===== src/rtl/reg_share_arbiter_if.sv =====
// Requester-side bundle of the shared-register arbiter: request/data in,
// grant/owner/busy/register contents out.
interface reg_share_arbiter_if #(
   parameter int N_REQ = 4,
   parameter int WIDTH = 8
);
   logic [N_REQ-1:0]         req;
   logic [N_REQ*WIDTH-1:0]   wr_data;
   logic [N_REQ-1:0]         gnt;
   logic [$clog2(N_REQ)-1:0] owner;
   logic                     busy;
   logic [WIDTH-1:0]         q;

   // Requester logic drives requests and data, observes the grant.
   modport master (
      output req, wr_data,
      input  gnt, owner, busy, q
   );

   // The arbiter samples requests and data, owns every output.
   modport slave (
      input  req, wr_data,
      output gnt, owner, busy, q
   );
endinterface


===== src/rtl/reg_share_arbiter.sv =====
// Round-robin write arbiter for one shared WIDTH-bit register. One requester
// owns the register at a time; each owner is capped at MAX_HOLD write beats
// before access is forced back through an IDLE arbitration cycle.
module reg_share_arbiter #(
   parameter int N_REQ    = 4,
   parameter int WIDTH    = 8,
   parameter int MAX_HOLD = 4
) (
   input  logic              clk,
   input  logic              rst,
   reg_share_arbiter_if.slave bus
);
   localparam int OW = (N_REQ > 1) ? $clog2(N_REQ) : 1;
   localparam int HW = (MAX_HOLD > 1) ? $clog2(MAX_HOLD) : 1;
   localparam logic [HW-1:0] HOLD_LAST = HW'(MAX_HOLD - 1);
   localparam logic [OW-1:0] LAST_INIT = OW'(N_REQ - 1);

   typedef enum logic {
      S_IDLE  = 1'b0,
      S_GRANT = 1'b1
   } state_t;

   state_t           state_reg;
   logic [OW-1:0]    last_reg;
   logic [HW-1:0]    hold_cnt_reg;
   logic [N_REQ-1:0] gnt_reg;
   logic [OW-1:0]    owner_reg;
   logic             busy_reg;
   logic [WIDTH-1:0] q_reg;

   logic [WIDTH-1:0] data_arr [N_REQ];
   logic [OW-1:0]    winner_idx;
   logic             owner_req;
   logic [WIDTH-1:0] owner_data;

   // Split the flat data bus into one word per requester.
   generate
      for (genvar gi = 0; gi < N_REQ; gi++) begin : g_data
         assign data_arr[gi] = bus.wr_data[gi*WIDTH +: WIDTH];
      end
   endgenerate

   assign owner_req  = bus.req[owner_reg];
   assign owner_data = data_arr[owner_reg];

   // Round-robin pick: first set request scanning upward from last+1, wrapping.
   always_comb begin
      int  idx;
      logic found;
      idx        = 0;
      found      = 1'b0;
      winner_idx = '0;
      for (int k = 1; k <= N_REQ; k++) begin
         idx = int'(last_reg) + k;
         if (idx >= N_REQ) idx = idx - N_REQ;
         if (!found && bus.req[idx]) begin
            winner_idx = OW'(idx);
            found      = 1'b1;
         end
      end
   end

   // Arbitration FSM; every output is a register, no input-to-output paths.
   always_ff @(posedge clk or negedge rst) begin
      if (!rst) begin
         state_reg    <= S_IDLE;
         last_reg     <= LAST_INIT;
         hold_cnt_reg <= '0;
         gnt_reg      <= '0;
         owner_reg    <= '0;
         busy_reg     <= 1'b0;
         q_reg        <= '0;
      end else begin
         case (state_reg)
            S_IDLE: begin
               if (|bus.req) begin
                  gnt_reg      <= {{(N_REQ-1){1'b0}}, 1'b1} << winner_idx;
                  owner_reg    <= winner_idx;
                  busy_reg     <= 1'b1;
                  hold_cnt_reg <= '0;
                  state_reg    <= S_GRANT;
               end
            end
            S_GRANT: begin
               // A write beat lands whenever the owner is still requesting;
               // the last allowed beat doubles as the release edge.
               if (owner_req) begin
                  q_reg <= owner_data;
               end
               if (owner_req && (hold_cnt_reg != HOLD_LAST)) begin
                  hold_cnt_reg <= hold_cnt_reg + 1'b1;
               end else begin
                  gnt_reg      <= '0;
                  busy_reg     <= 1'b0;
                  last_reg     <= owner_reg;
                  hold_cnt_reg <= '0;
                  state_reg    <= S_IDLE;
               end
            end
            default: state_reg <= S_IDLE;
         endcase
      end
   end

   assign bus.gnt   = gnt_reg;
   assign bus.owner = owner_reg;
   assign bus.busy  = busy_reg;
   assign bus.q     = q_reg;
endmodule


===== src/flat_wrapper.sv =====
// flat-port wrapper written by rule: the top's interface ports become plain ports
module reg_share_arbiter_flat 
#(
   parameter int N_REQ    = 4,
   parameter int WIDTH    = 8,
   parameter int MAX_HOLD = 4
)
  (clk, rst, bus_req, bus_wr_data, bus_gnt, bus_owner, bus_busy, bus_q);
  reg_share_arbiter_if #(.N_REQ(N_REQ), .WIDTH(WIDTH)) bus_i ();
  input  logic clk;
  input  logic rst;
  input wire logic [$bits(bus_i.req)-1:0] bus_req;
  input wire logic [$bits(bus_i.wr_data)-1:0] bus_wr_data;
  output wire logic [$bits(bus_i.gnt)-1:0] bus_gnt;
  output wire logic [$bits(bus_i.owner)-1:0] bus_owner;
  output wire logic [$bits(bus_i.busy)-1:0] bus_busy;
  output wire logic [$bits(bus_i.q)-1:0] bus_q;
  assign bus_i.req = bus_req;
  assign bus_i.wr_data = bus_wr_data;
  assign bus_gnt = bus_i.gnt;
  assign bus_owner = bus_i.owner;
  assign bus_busy = bus_i.busy;
  assign bus_q = bus_i.q;
  reg_share_arbiter #(.N_REQ(N_REQ), .WIDTH(WIDTH), .MAX_HOLD(MAX_HOLD)) u_core (.clk(clk), .rst(rst), .bus(bus_i));
endmodule

===== config.mk =====
export PLATFORM = ihp-sg13g2
export DESIGN_NAME = reg_share_arbiter_flat
export DESIGN_NICKNAME = d
export VERILOG_FILES = /design/src/rtl/reg_share_arbiter_if.sv /design/src/rtl/reg_share_arbiter.sv /design/src/flat_wrapper.sv
export SDC_FILE = /design/constraint.sdc
export NUM_CORES = 1
export LEC_CHECK = 0
export ABC_AREA = 1
export BUFFER_PORTS_ARGS = -buffer_cell sg13g2_buf_2
export CORE_MARGIN = 25
export CORE_UTILIZATION = 52
export CTS_CLUSTER_DIAMETER = 120
export DETAILED_ROUTE_END_ITERATION = 10
export PLACE_DENSITY = 0.87
export REMOVE_ABC_BUFFERS = 1
export SLEW_MARGIN = 10
export SYNTH_ARGS = -nofsm -noshare
export SYNTH_HDL_FRONTEND = slang
export SYNTH_SLANG_ARGS = --single-unit

===== constraint.sdc =====
create_clock -name clk -period 1.4 [get_ports clk]
set_input_delay 0.35 -clock clk [delete_from_list [all_inputs] [get_ports clk]]
set_output_delay 0.35 -clock clk [all_outputs]
set_load 0.03 [all_outputs]

==> results of run 1 <==
==> path summary, 6_finish.rpt <==
check	endpoint	cells past startpoint
hold / removal	u_core.hold_cnt_reg[1]	2
max in group asynchronous	u_core.bus.q[5]	2
min in group asynchronous	u_core.bus.q[3]	1
setup reg to reg	u_core.bus.gnt[2]	9
setup / recovery	u_core.bus.gnt[2]	9
hold reg to reg	u_core.hold_cnt_reg[1]	2
==> metrics by stage <==
stage                     setup WS (ns)  cells   util  cell area (um^2)  hold WS [ns]
after detailed placement          0.150    246  0.679              3000         0.284
after floorplan                   0.127    183      -              2440         0.262
final                             0.121    251  0.689              3040         0.298
after global routing           0.000725    251  0.689              3040         0.323
after global placement            0.157    246  0.679              3000         0.274
after CTS                         0.129    251  0.689              3040         0.300
==> logic make-up (layout without fill, tap and decap cells) <==
kind of cell / after synthesis / after routing / share of synthesized area
buffers and inverters: 34 / 96 / 0.0906
DFF: 20 / 20 / 0.391
muxes: 8 / 8 / 0.0580
and+or+nand+nor: 82 / 82 / 0.289
AOI/OAI and AO/OA: 43 / 43 / 0.159
xor gates and xnor gates: 2 / 2 / 0.0116
==> cells in the mapped netlist <==
master / count
nor4_2: 1
nor2b_1: 1
buf_1: 4
nand2_2: 11
nor2_1: 13
nand3_1: 8
nand2b_1: 1
a21oi_2: 1
nand4_1: 2
buf_8: 1
o21ai_1: 29
nor2b_2: 2
inv_4: 2
mux2_1: 8
xnor2_1: 1
nor2_2: 5
a21oi_1: 12
nor3_1: 1
inv_2: 1
buf_2: 1
xor2_1: 1
dfrbpq_1: 20
a21o_1: 1
nor3_2: 2
nand2_1: 35
inv_1: 25
==> per-layer routing <==
| layer | global-route usage | up-vias | part of all wire |
|---|---|---|---|
| Metal1 | - | 750 | - |
| Metal2 | 0.146 | 588 | 0.60 |
| Metal3 | 0.0792 | 17 | 0.39 |
| Metal4 | 0 | 0 | 0.0094 |
| Metal5 | 0 | - | 0 |
==> area by class of cell <==
| cell class | instances | area, um^2 | share of cell area |
|---|---|---|---|
| sequential | 20 | 980 | 0.322 |
| timing repair buffer | 63 | 553 | 0.182 |
| multi-input combinational | 135 | 1300 | 0.427 |
| inverter | 28 | 165 | 0.0543 |
| clock buffer | 5 | 45.4 | 0.0149 |
==> critical path: stages, from the launching register on <==
cell and delay, ns:
dfrbpq_1 0.29, buf_1 0.19, xor2_1 0.19, nand2_2 0.09, nand2_2 0.07, nor2_2 0.04, nand2_2 0.05, nor2b_2 0.12
nand3_1 0.09, nand2_1 0.04
==> power by group through the flow <==
stage               logic [uW]  clock network, uW  registers [uW]
detailed placement        1670                  0            1300
global route              1860                210            1310
global placement          1640                  0            1300
finish                    1670                185            1290
CTS                       1670                186            1290
floorplan                 1030                  0            1460
==> results.md, run 1 <==
- Status: complete, no violations
- Leakage: 0.0998 uW
- Fmax: 782 MHz
- Synth Area per Inst: 13.2 um^2
- Hold Crit Start: u_core.hold_cnt_reg[1]
- Gate power share: 0.531
- CORE AREA: 4410 um^2
- Cell area after synthesis: 2500 um^2
- P per Cell Area: 1030 nW/um^2
- Gpl congestion: 0.530
- Switch share: 0.400
- Switch Pwr: 1260 uW
- Pint: 1880 uW
- CTS clock-pin slew for the worst setup and hold paths: 0.06 ns
- Fraction of layout cells with a size suffix above 1: 0.331
- Die ar.: 14300 um^2
- Reg2Reg Setup Slack: 0.12 ns
- Min-Delay Path Class: reg -> reg
- Crit Path Category: reg -> reg
- Register area share after synthesis: 0.391
- Endpoints failing hold: 0
- Worst EP arrival: 1.36 ns
- I/O Buffers: 52
- Relative slew margins: 0.913
- Warnings, synthesis: 1
- Die H: 119 um
- CTS tree: done
- CTS max path bufs: 2
- Synth area leader: dfrbpq_1
- CTS H-tree depth: 2
- Peak supply drop: 0.00803 V
- I/O pins: 53
- Most frequent cells in the layout: buf_2, nand2_1, o21ai_1
- Antenna Nets Post-Route: 0
- Largest cells by area after synthesis: dfrbpq_1, o21ai_1, nand2_1
- Worst skew pair latency: 0.19 ns
- Well tap count: 0
- Seq cells post-synth: 20
- Chip width: 119 um
- Critical path origin: u_core.last_reg[0]
- Crit path required time: 1.48 ns
- Worst-Margin Slew: 0.218 ns
- Root Driver: buf_2
- Unrepaired setup endpoints after global routing: false
- Min Tclk post-route: 1.28 ns
- Starting Density: 0.568
- Synth top area share: 0.391
- First-pass detailed-route iteration total: 4
- Max_cap viols: 0
- Syn Inst Count: 189
- Wire length per cell: 22.0 um
- Largest net degree at the start of global routing: 9
- Pwr Total: 3140 uW
- TritonCTS Buffers: 5
- Sequential share of power: 0.410
- First-pass GRT wire length: 8570 um
- Via/cell ratio: 5.40
- Max-fanout violation count: 0
- Sink Count: 20
- Worst-path fanout max: 8
- Post-DP HPWL: 4720 um
- Hold_buf cts: 0
- # setup viols final: 0
- Metal2 WL: 3290 um
- Setup Skew: 0.00516 ns
- Crit. End Element: flop
- Drt total wl: 5520 um
- Distinct cells, synth: 26
- Initial antenna violation count: 0
- Initial DRC Count: 85
- Area grow syn2layout: 21.4%
- Std cell rows: 17
- GRT Util Overall: 0.0543
- Post-CTS Resized: 0
- Final routed DRC violation total: 0
- Setup TNS: 0 ns
- Final period util: 0.914
- Vias after detailed routing: 1355
- Clock Power Share: 0.059
- FF-to-FF Start: u_core.last_reg[0]
- Metal3 Wirelength: 2180 um
- Total gr overflow: 0
- Final net count: 291
- Post-CTS Setup Repair Bufs: 0
- Metal4 routed WL: 52 um
- Startpoint Class: flop
- Final Max Slew Viols: 0
- Number of flip-flops in the largest register: 8
- Commonest non-fill, non-tap cell in the layout: buf_2
- Filler cells: 243
- Vias in the first global route: 1380
- ANT cells: 0
(Power assumes the default switching activity.)
==> run 2: changes to the inputs <==
==> constraint.sdc (replaced) <==
create_clock -name clk -period 1.31 [get_ports clk]
set_input_delay 0.3275 -clock clk [delete_from_list [all_inputs] [get_ports clk]]
set_output_delay 0.3275 -clock clk [all_outputs]
set_load 0.03 [all_outputs]
==> run 2 against run 1 <==
Cell count unchanged. Utilization increased by 0.41 points. Via count increased by 3.0%. Die area unchanged. Critical path depth decreased by 7. Design area increased by 0.60%. Sequential share of layout area decreased by 0.13 points. First-iteration DRC count decreased by 1.2%. Global-route usage increased by 0.16 points. Setup slack improved by 0.0022 ns. Highest routed layer is now Metal5.
==> results.md, run 2 (synthesis results as in run 1) <==
- Final cell count without fillers: 251 (unchanged)
- I/O Buffers: 52 (unchanged)
- Endpoints failing hold: 0 (unchanged)
- Total gr overflow: 0 (unchanged)
- Commonest non-fill, non-tap cell in the layout: buf_2
- Worst skew pair latency: 0.20 ns (about the same)
- # setup viols final: 0 (unchanged)
- Leakage: 0.0981 uW (-1.8%)
- Crit path largest cell delay: 0.29 ns (about the same)
- Gpl congestion: 0.532 (+0.38%)
- Post-CTS Setup Repair Bufs: 0 (unchanged)
- Max_cap viols: 0 (unchanged)
- Drt total wl: 5790 um (+4.9%)
- Post-DP HPWL: 4960 um (+5.1%)
- Starting Density: 0.568 (unchanged)
- First-pass detailed-route iteration total: 4 (unchanged)
- P per Cell Area: 1120 nW/um^2 (+8.2%)
- Relative slew margins: 0.905 (-0.00770)
- Std cell rows: 17 (unchanged)
- Startpoint Class: flop
- Final net count: 291 (unchanged)
- ANT cells: 0 (unchanged)
- Wire length per cell: 23.1 um (+4.9%)
- Chip width: 119 um (unchanged)
- Die H: 119 um (unchanged)
- Initial antenna violation count: 0 (unchanged)
- Area grow syn2layout: 22.2%
- Dpl ws: 0.0663 ns (-0.0839 ns)
- Fmax: 843 MHz
- Unrepaired setup endpoints after global routing: false
- Well tap count: 0 (unchanged)
- Setup TNS: 0 ns (unchanged)
- Crit path required time: 0.98 ns (-0.50 ns)
- TritonCTS Buffers: 5 (unchanged)
- CTS H-tree depth: 2 (unchanged)
- CTS tree: done
- Peak supply drop: 0.0207 V (+160%)
- CORE AREA: 4410 um^2 (unchanged)
- Status: complete, no violations
- Hold path depth: 2 (unchanged)
- Filler cells: 249 (+2.5%)
- Setup Skew: 0.00957 ns (+0.00441 ns)
- Most frequent cells in the layout: buf_2, nand2_1, o21ai_1
- Crit-path cells: buf_1 -> buf_2
- Sink Count: 20 (unchanged)
- Worst-Margin Slew: 0.238 ns (+0.0193 ns)
- Fraction of layout cells with a size suffix above 1: 0.339 (+0.00797)
- Crit-path slowest cell: dfrbpq_1
- Min-Delay Path Class: reg -> reg
- Final routed DRC violation total: 0 (unchanged)
- Via/cell ratio: 5.56 (+3.0%)
- Root Driver: buf_2
- CTS max path bufs: 2 (unchanged)
- CTS clock-pin slew for the worst setup and hold paths: 0.06 ns (about the same)
- Worst-path fanout max: 8 (unchanged)
- Max-fanout violation count: 0 (unchanged)
- Number of flip-flops in the largest register: 8 (unchanged)
- Worst EP arrival: 0.86 ns (-0.50 ns)
- Crit. End Element: output pin
- Final period util: 0.906
- Vias in the first global route: 1372 (-0.58%)
- Largest net degree at the start of global routing: 9 (unchanged)
- Antenna Nets Post-Route: 0 (unchanged)
- Placed Cells: 246 (unchanged)
- Crit Path Category: reg -> out
- Vias after detailed routing: 1396 (+3.0%)
- Final Max Slew Viols: 0 (unchanged)
- I/O pins: 53 (unchanged)
- Initial DRC Count: 84 (-1.2%)
- Setup ws final: 0.123 ns (+0.00222 ns)
- Die ar.: 14300 um^2 (unchanged)
- First-pass GRT wire length: 8810 um (+2.8%)
- GRT Util Overall: 0.0559 (+0.00158)
- Reg2Reg Depth: 10 (+1)
- Min Tclk post-route: 1.19 ns
-- run 2: through the flow --
stage / hold WS, ns / power, uW / instance area, um^2 / utilization
2_1_floorplan: 0.262 / 2660 / 2440 / -
3_3_place_gp: 0.278 / 3170 / 3010 / 0.682
3_5_place_dp: 0.286 / 3230 / 3010 / 0.682
4_1_cts: 0.303 / 3430 / 3060 / 0.693
5_1_grt: 0.326 / 3680 / 3060 / 0.694
6_report: 0.301 / 3420 / 3060 / 0.694
-- run 2: final timing paths --
| path | from | to | slack (ns) |
|---|---|---|---|
| max in group asynchronous | rst | u_core.bus.q[2] | 0.65 |
| min | u_core.bus.gnt[2] | u_core.bus.gnt[2] | 0.30 |
| max reg2reg | u_core.last_reg[0] | u_core.bus.gnt[2] | 0.18 |
| max | u_core.bus.owner[0] | bus_owner[0] | 0.12 |
| min in group asynchronous | rst | u_core.state_reg | 0.35 |
| min reg2reg | u_core.bus.gnt[2] | u_core.bus.gnt[2] | 0.30 |
-- run 2: cell type report --
cell class | count | area [um^2] | area share
Timing Repair Buffer | 63 | 570 | 0.186
Sequential cell | 20 | 982 | 0.321
Clock buffer | 5 | 45.4 | 0.0148
Inverter | 28 | 165 | 0.0540
Multi-Input combinational cell | 135 | 1300 | 0.424
-- run 2: where the power goes --
group | internal, uW | switching [uW]
combinational | 742 | 1080
sequential | 1230 | 159
clock | 76.1 | 129
total | 2050 | 1370
-- run 2: critical path, delay by kind of cell (launching register included) --
family | cells | cell delay (ns)
DFF | 1 | 0.29
buffers and inverters | 2 | 0.37
-- run 2: repair_timing --
| action | in CTS | in global routing |
|---|---|---|
| hold buffers | 0 | 0 |
| resized for setup | 0 | 2 |
| setup endpoints to repair | 0 | 5 |
-- run 2: metal layers --
| metal | global-route usage | up-vias | routed length [um] |
|---|---|---|---|
| Metal1 | - | 749 | - |
| Metal2 | 0.149 | 615 | 3430 |
| Metal3 | 0.0828 | 30 | 2240 |
| Metal4 | 0 | 2 | 108 |
| Metal5 | 0 | - | 12 |
==> run 3: changes to the inputs <==
--- a/config.mk
+++ b/config.mk
@@ -7,13 +7,14 @@
 export LEC_CHECK = 0
 export ABC_AREA = 1
 export BUFFER_PORTS_ARGS = -buffer_cell sg13g2_buf_2
-export CORE_MARGIN = 25
-export CORE_UTILIZATION = 52
+export CORE_MARGIN = 20
+export CORE_UTILIZATION = 25
 export CTS_CLUSTER_DIAMETER = 120
 export DETAILED_ROUTE_END_ITERATION = 10
-export PLACE_DENSITY = 0.87
+export PLACE_DENSITY = 0.5
 export REMOVE_ABC_BUFFERS = 1
 export SLEW_MARGIN = 10
 export SYNTH_ARGS = -nofsm -noshare
 export SYNTH_HDL_FRONTEND = slang
 export SYNTH_SLANG_ARGS = --single-unit
+export TNS_END_PERCENT = 10
==> run 3 against run 2 <==
Utilization shrank 36 points. Cell count up 2.0%. Maximum frequency is 2.2% higher. Largest cell class unchanged. Hold slack lost 0.012 ns. Critical endpoint unchanged.
==> results.md, run 3 (synthesis results as in run 1) <==
- Metal2 Use GR: 0.112 (-0.0366)
- Largest net degree at the start of global routing: 9 (unchanged)
- I/O pins: 53 (unchanged)
- Startpoint Class: flop
- CTS clock-pin slew for the worst setup and hold paths: 0.04 ns (-0.02 ns)
- Setup ws final: 0.149 ns (+0.0254 ns)
- Number of flip-flops in the largest register: 8 (unchanged)
- # setup viols final: 0 (unchanged)
- Most frequent cells in the layout: buf_2, nand2_1, o21ai_1
- Std cell rows: 25 (+8)
- CTS tree: done
- Total gr overflow: 0 (unchanged)
- Crit-path slowest cell: dfrbpq_1
- Busiest layer in global routing: Metal2
- Drt total wl: 5850 um (+1.0%)
- Well tap count: 0 (unchanged)
- Max_cap viols: 0 (unchanged)
- Commonest non-fill, non-tap cell in the layout: buf_2
- Unrepaired setup endpoints after global routing: false
- Crit Path Category: reg -> out
- Filler cells: 670 (+170%)
- Post-DP HPWL: 4920 um (-0.84%)
- Area of the multi-input gates: 1300 um^2 (unchanged)
- Final routed DRC violation total: 0 (unchanged)
- ANT cells: 0 (unchanged)
- Worst skew pair latency: 0.18 ns (-0.02 ns)
- Initial DRC Count: 60 (-29%)
- Starting Density: 0.265 (-0.302)
- CP delay by family, top: buffers and inverters
- Die ar.: 19600 um^2 (+38%)
- I/O Buffers: 52 (unchanged)
- Via/cell ratio: 5.15 (-7.4%)
- Worst Path Buf+Inv: 2 (unchanged)
- Min Tclk post-route: 1.16 ns (-0.0254 ns)
- Worst-path fanout max: 8 (unchanged)
- Metal3 Usage GRT: 0.0626 (-0.0201)
- CTS max path bufs: 2 (unchanged)
- Fraction of layout cells with a size suffix above 1: 0.336 (-0.00271)
- Peak supply drop: 0.00749 V (-64%)
- Max-fanout violation count: 0 (unchanged)
- CTS H-tree depth: 2 (unchanged)
- Final period util: 0.887 (-0.0194)
- Initial antenna violation count: 0 (unchanged)
- Final cell count without fillers: 256 (+2.0%)
- Fmax: 861 MHz (+2.2%)
- Worst-Margin Slew: 0.189 ns (-0.0489 ns)
- Status: complete, no violations
- Vias after detailed routing: 1319 (-5.5%)
- P per Cell Area: 1110 nW/um^2 (-0.17%)
- Flip-flop and latch area: 982 um^2 (unchanged)
- Antenna Nets Post-Route: 0 (unchanged)
- Crit path required time: 0.98 ns (about the same)
- Setup Skew: 0.00156 ns (-0.00801 ns)
- Crit. End Element: output pin
- Setup TNS: 0 ns (unchanged)
- CORE AREA: 9430 um^2 (+110%)
- Hold_buf cts: 0 (unchanged)
- TritonCTS Buffers: 5 (unchanged)
- Relative slew margins: 0.925 (+0.0195)
- Wire length per cell: 22.9 um (-0.97%)
- GRT Util Overall: 0.0421 (-0.0138)
- Root Driver: buf_4
- Final net count: 296 (+1.7%)
- Gpl congestion: 0.482 (-9.4%)
- Die H: 140 um (+17%)
- Final Max Slew Viols: 0 (unchanged)
- First-pass GRT wire length: 9300 um (+5.6%)
- Min-Delay Path Class: reg -> reg
- Leakage: 0.403 uW (+310%)
- Chip width: 140 um (+17%)
- Crit-path cells: buf_1 -> buf_2
- Sink Count: 20 (unchanged)
- Placed Cells: 248 (+0.81%)
- Worst EP arrival: 0.83 ns (-0.03 ns)
- Dpl ws: 0.0751 ns (+0.00885 ns)
- First-pass detailed-route iteration total: 4 (unchanged)
- Vias in the first global route: 1499 (+9.3%)
- Crit path largest cell delay: 0.27 ns (-0.02 ns)
- Metal4 usage: 0 (unchanged)
- Endpoints failing hold: 0 (unchanged)
- Area grow syn2layout: 24.4%
## run 3: cell type report
type / count / share of cell area
sequential: 20 / 0.315
timing repair buffer: 68 / 0.192
clock buffer: 5 / 0.0233
inverter: 28 / 0.0530
multi-input combinational: 135 / 0.416
## run 3: repair_timing
item	CTS	global route
setup buffers	0	3
gates resized for setup	0	2
endpoints found under the setup margin	0	3
## run 3: metrics by stage
stage                     total power, uW  hold slack, ns   util  area (um^2)
after floorplan                      2660           0.262      -         2440
after detailed placement             3210           0.282  0.320         3020
after CTS                            3500           0.294  0.328         3090
after global routing                 3770           0.316  0.330         3120
final                                3470           0.289  0.330         3120
after global placement               3220           0.276  0.320         3020
## run 3: worst paths after layout
| kind | cells after the start | to | slack, ns | start |
|---|---|---|---|---|
| hold reg to reg | 2 | u_core.hold_cnt_reg[1] | 0.29 | u_core.hold_cnt_reg[1] |
| max in group asynchronous | 2 | u_core.bus.owner[0] | 0.70 | rst |
| hold / removal | 2 | u_core.hold_cnt_reg[1] | 0.29 | u_core.hold_cnt_reg[1] |
| setup reg to reg | 9 | u_core.bus.gnt[1] | 0.21 | u_core.last_reg[1] |
| min in group asynchronous | 1 | u_core.bus.q[0] | 0.37 | rst |
| setup / recovery | 2 | bus_owner[0] | 0.15 | u_core.bus.owner[0] |
## run 3: routing by layer
metal   vias to the layer above  wire, um
Metal1                      757         -
Metal2                      562      3610
Metal3                        0      2240
Metal4                        0         0
Metal5                        -         0
## run 3: worst register-to-register path, delay by kind of cell (launching register included)
family           cells  stage delay [ns]
XOR/XNOR             1             0.21
AND/OR/NAND/NOR      8             0.47
flip-flops           1             0.29
## run 3: power by group
| group | switching (uW) | internal, uW |
|---|---|---|
| clock network | 131 | 140 |
| registers | 145 | 1230 |
| logic | 1080 | 745 |
| total | 1360 | 2120 |
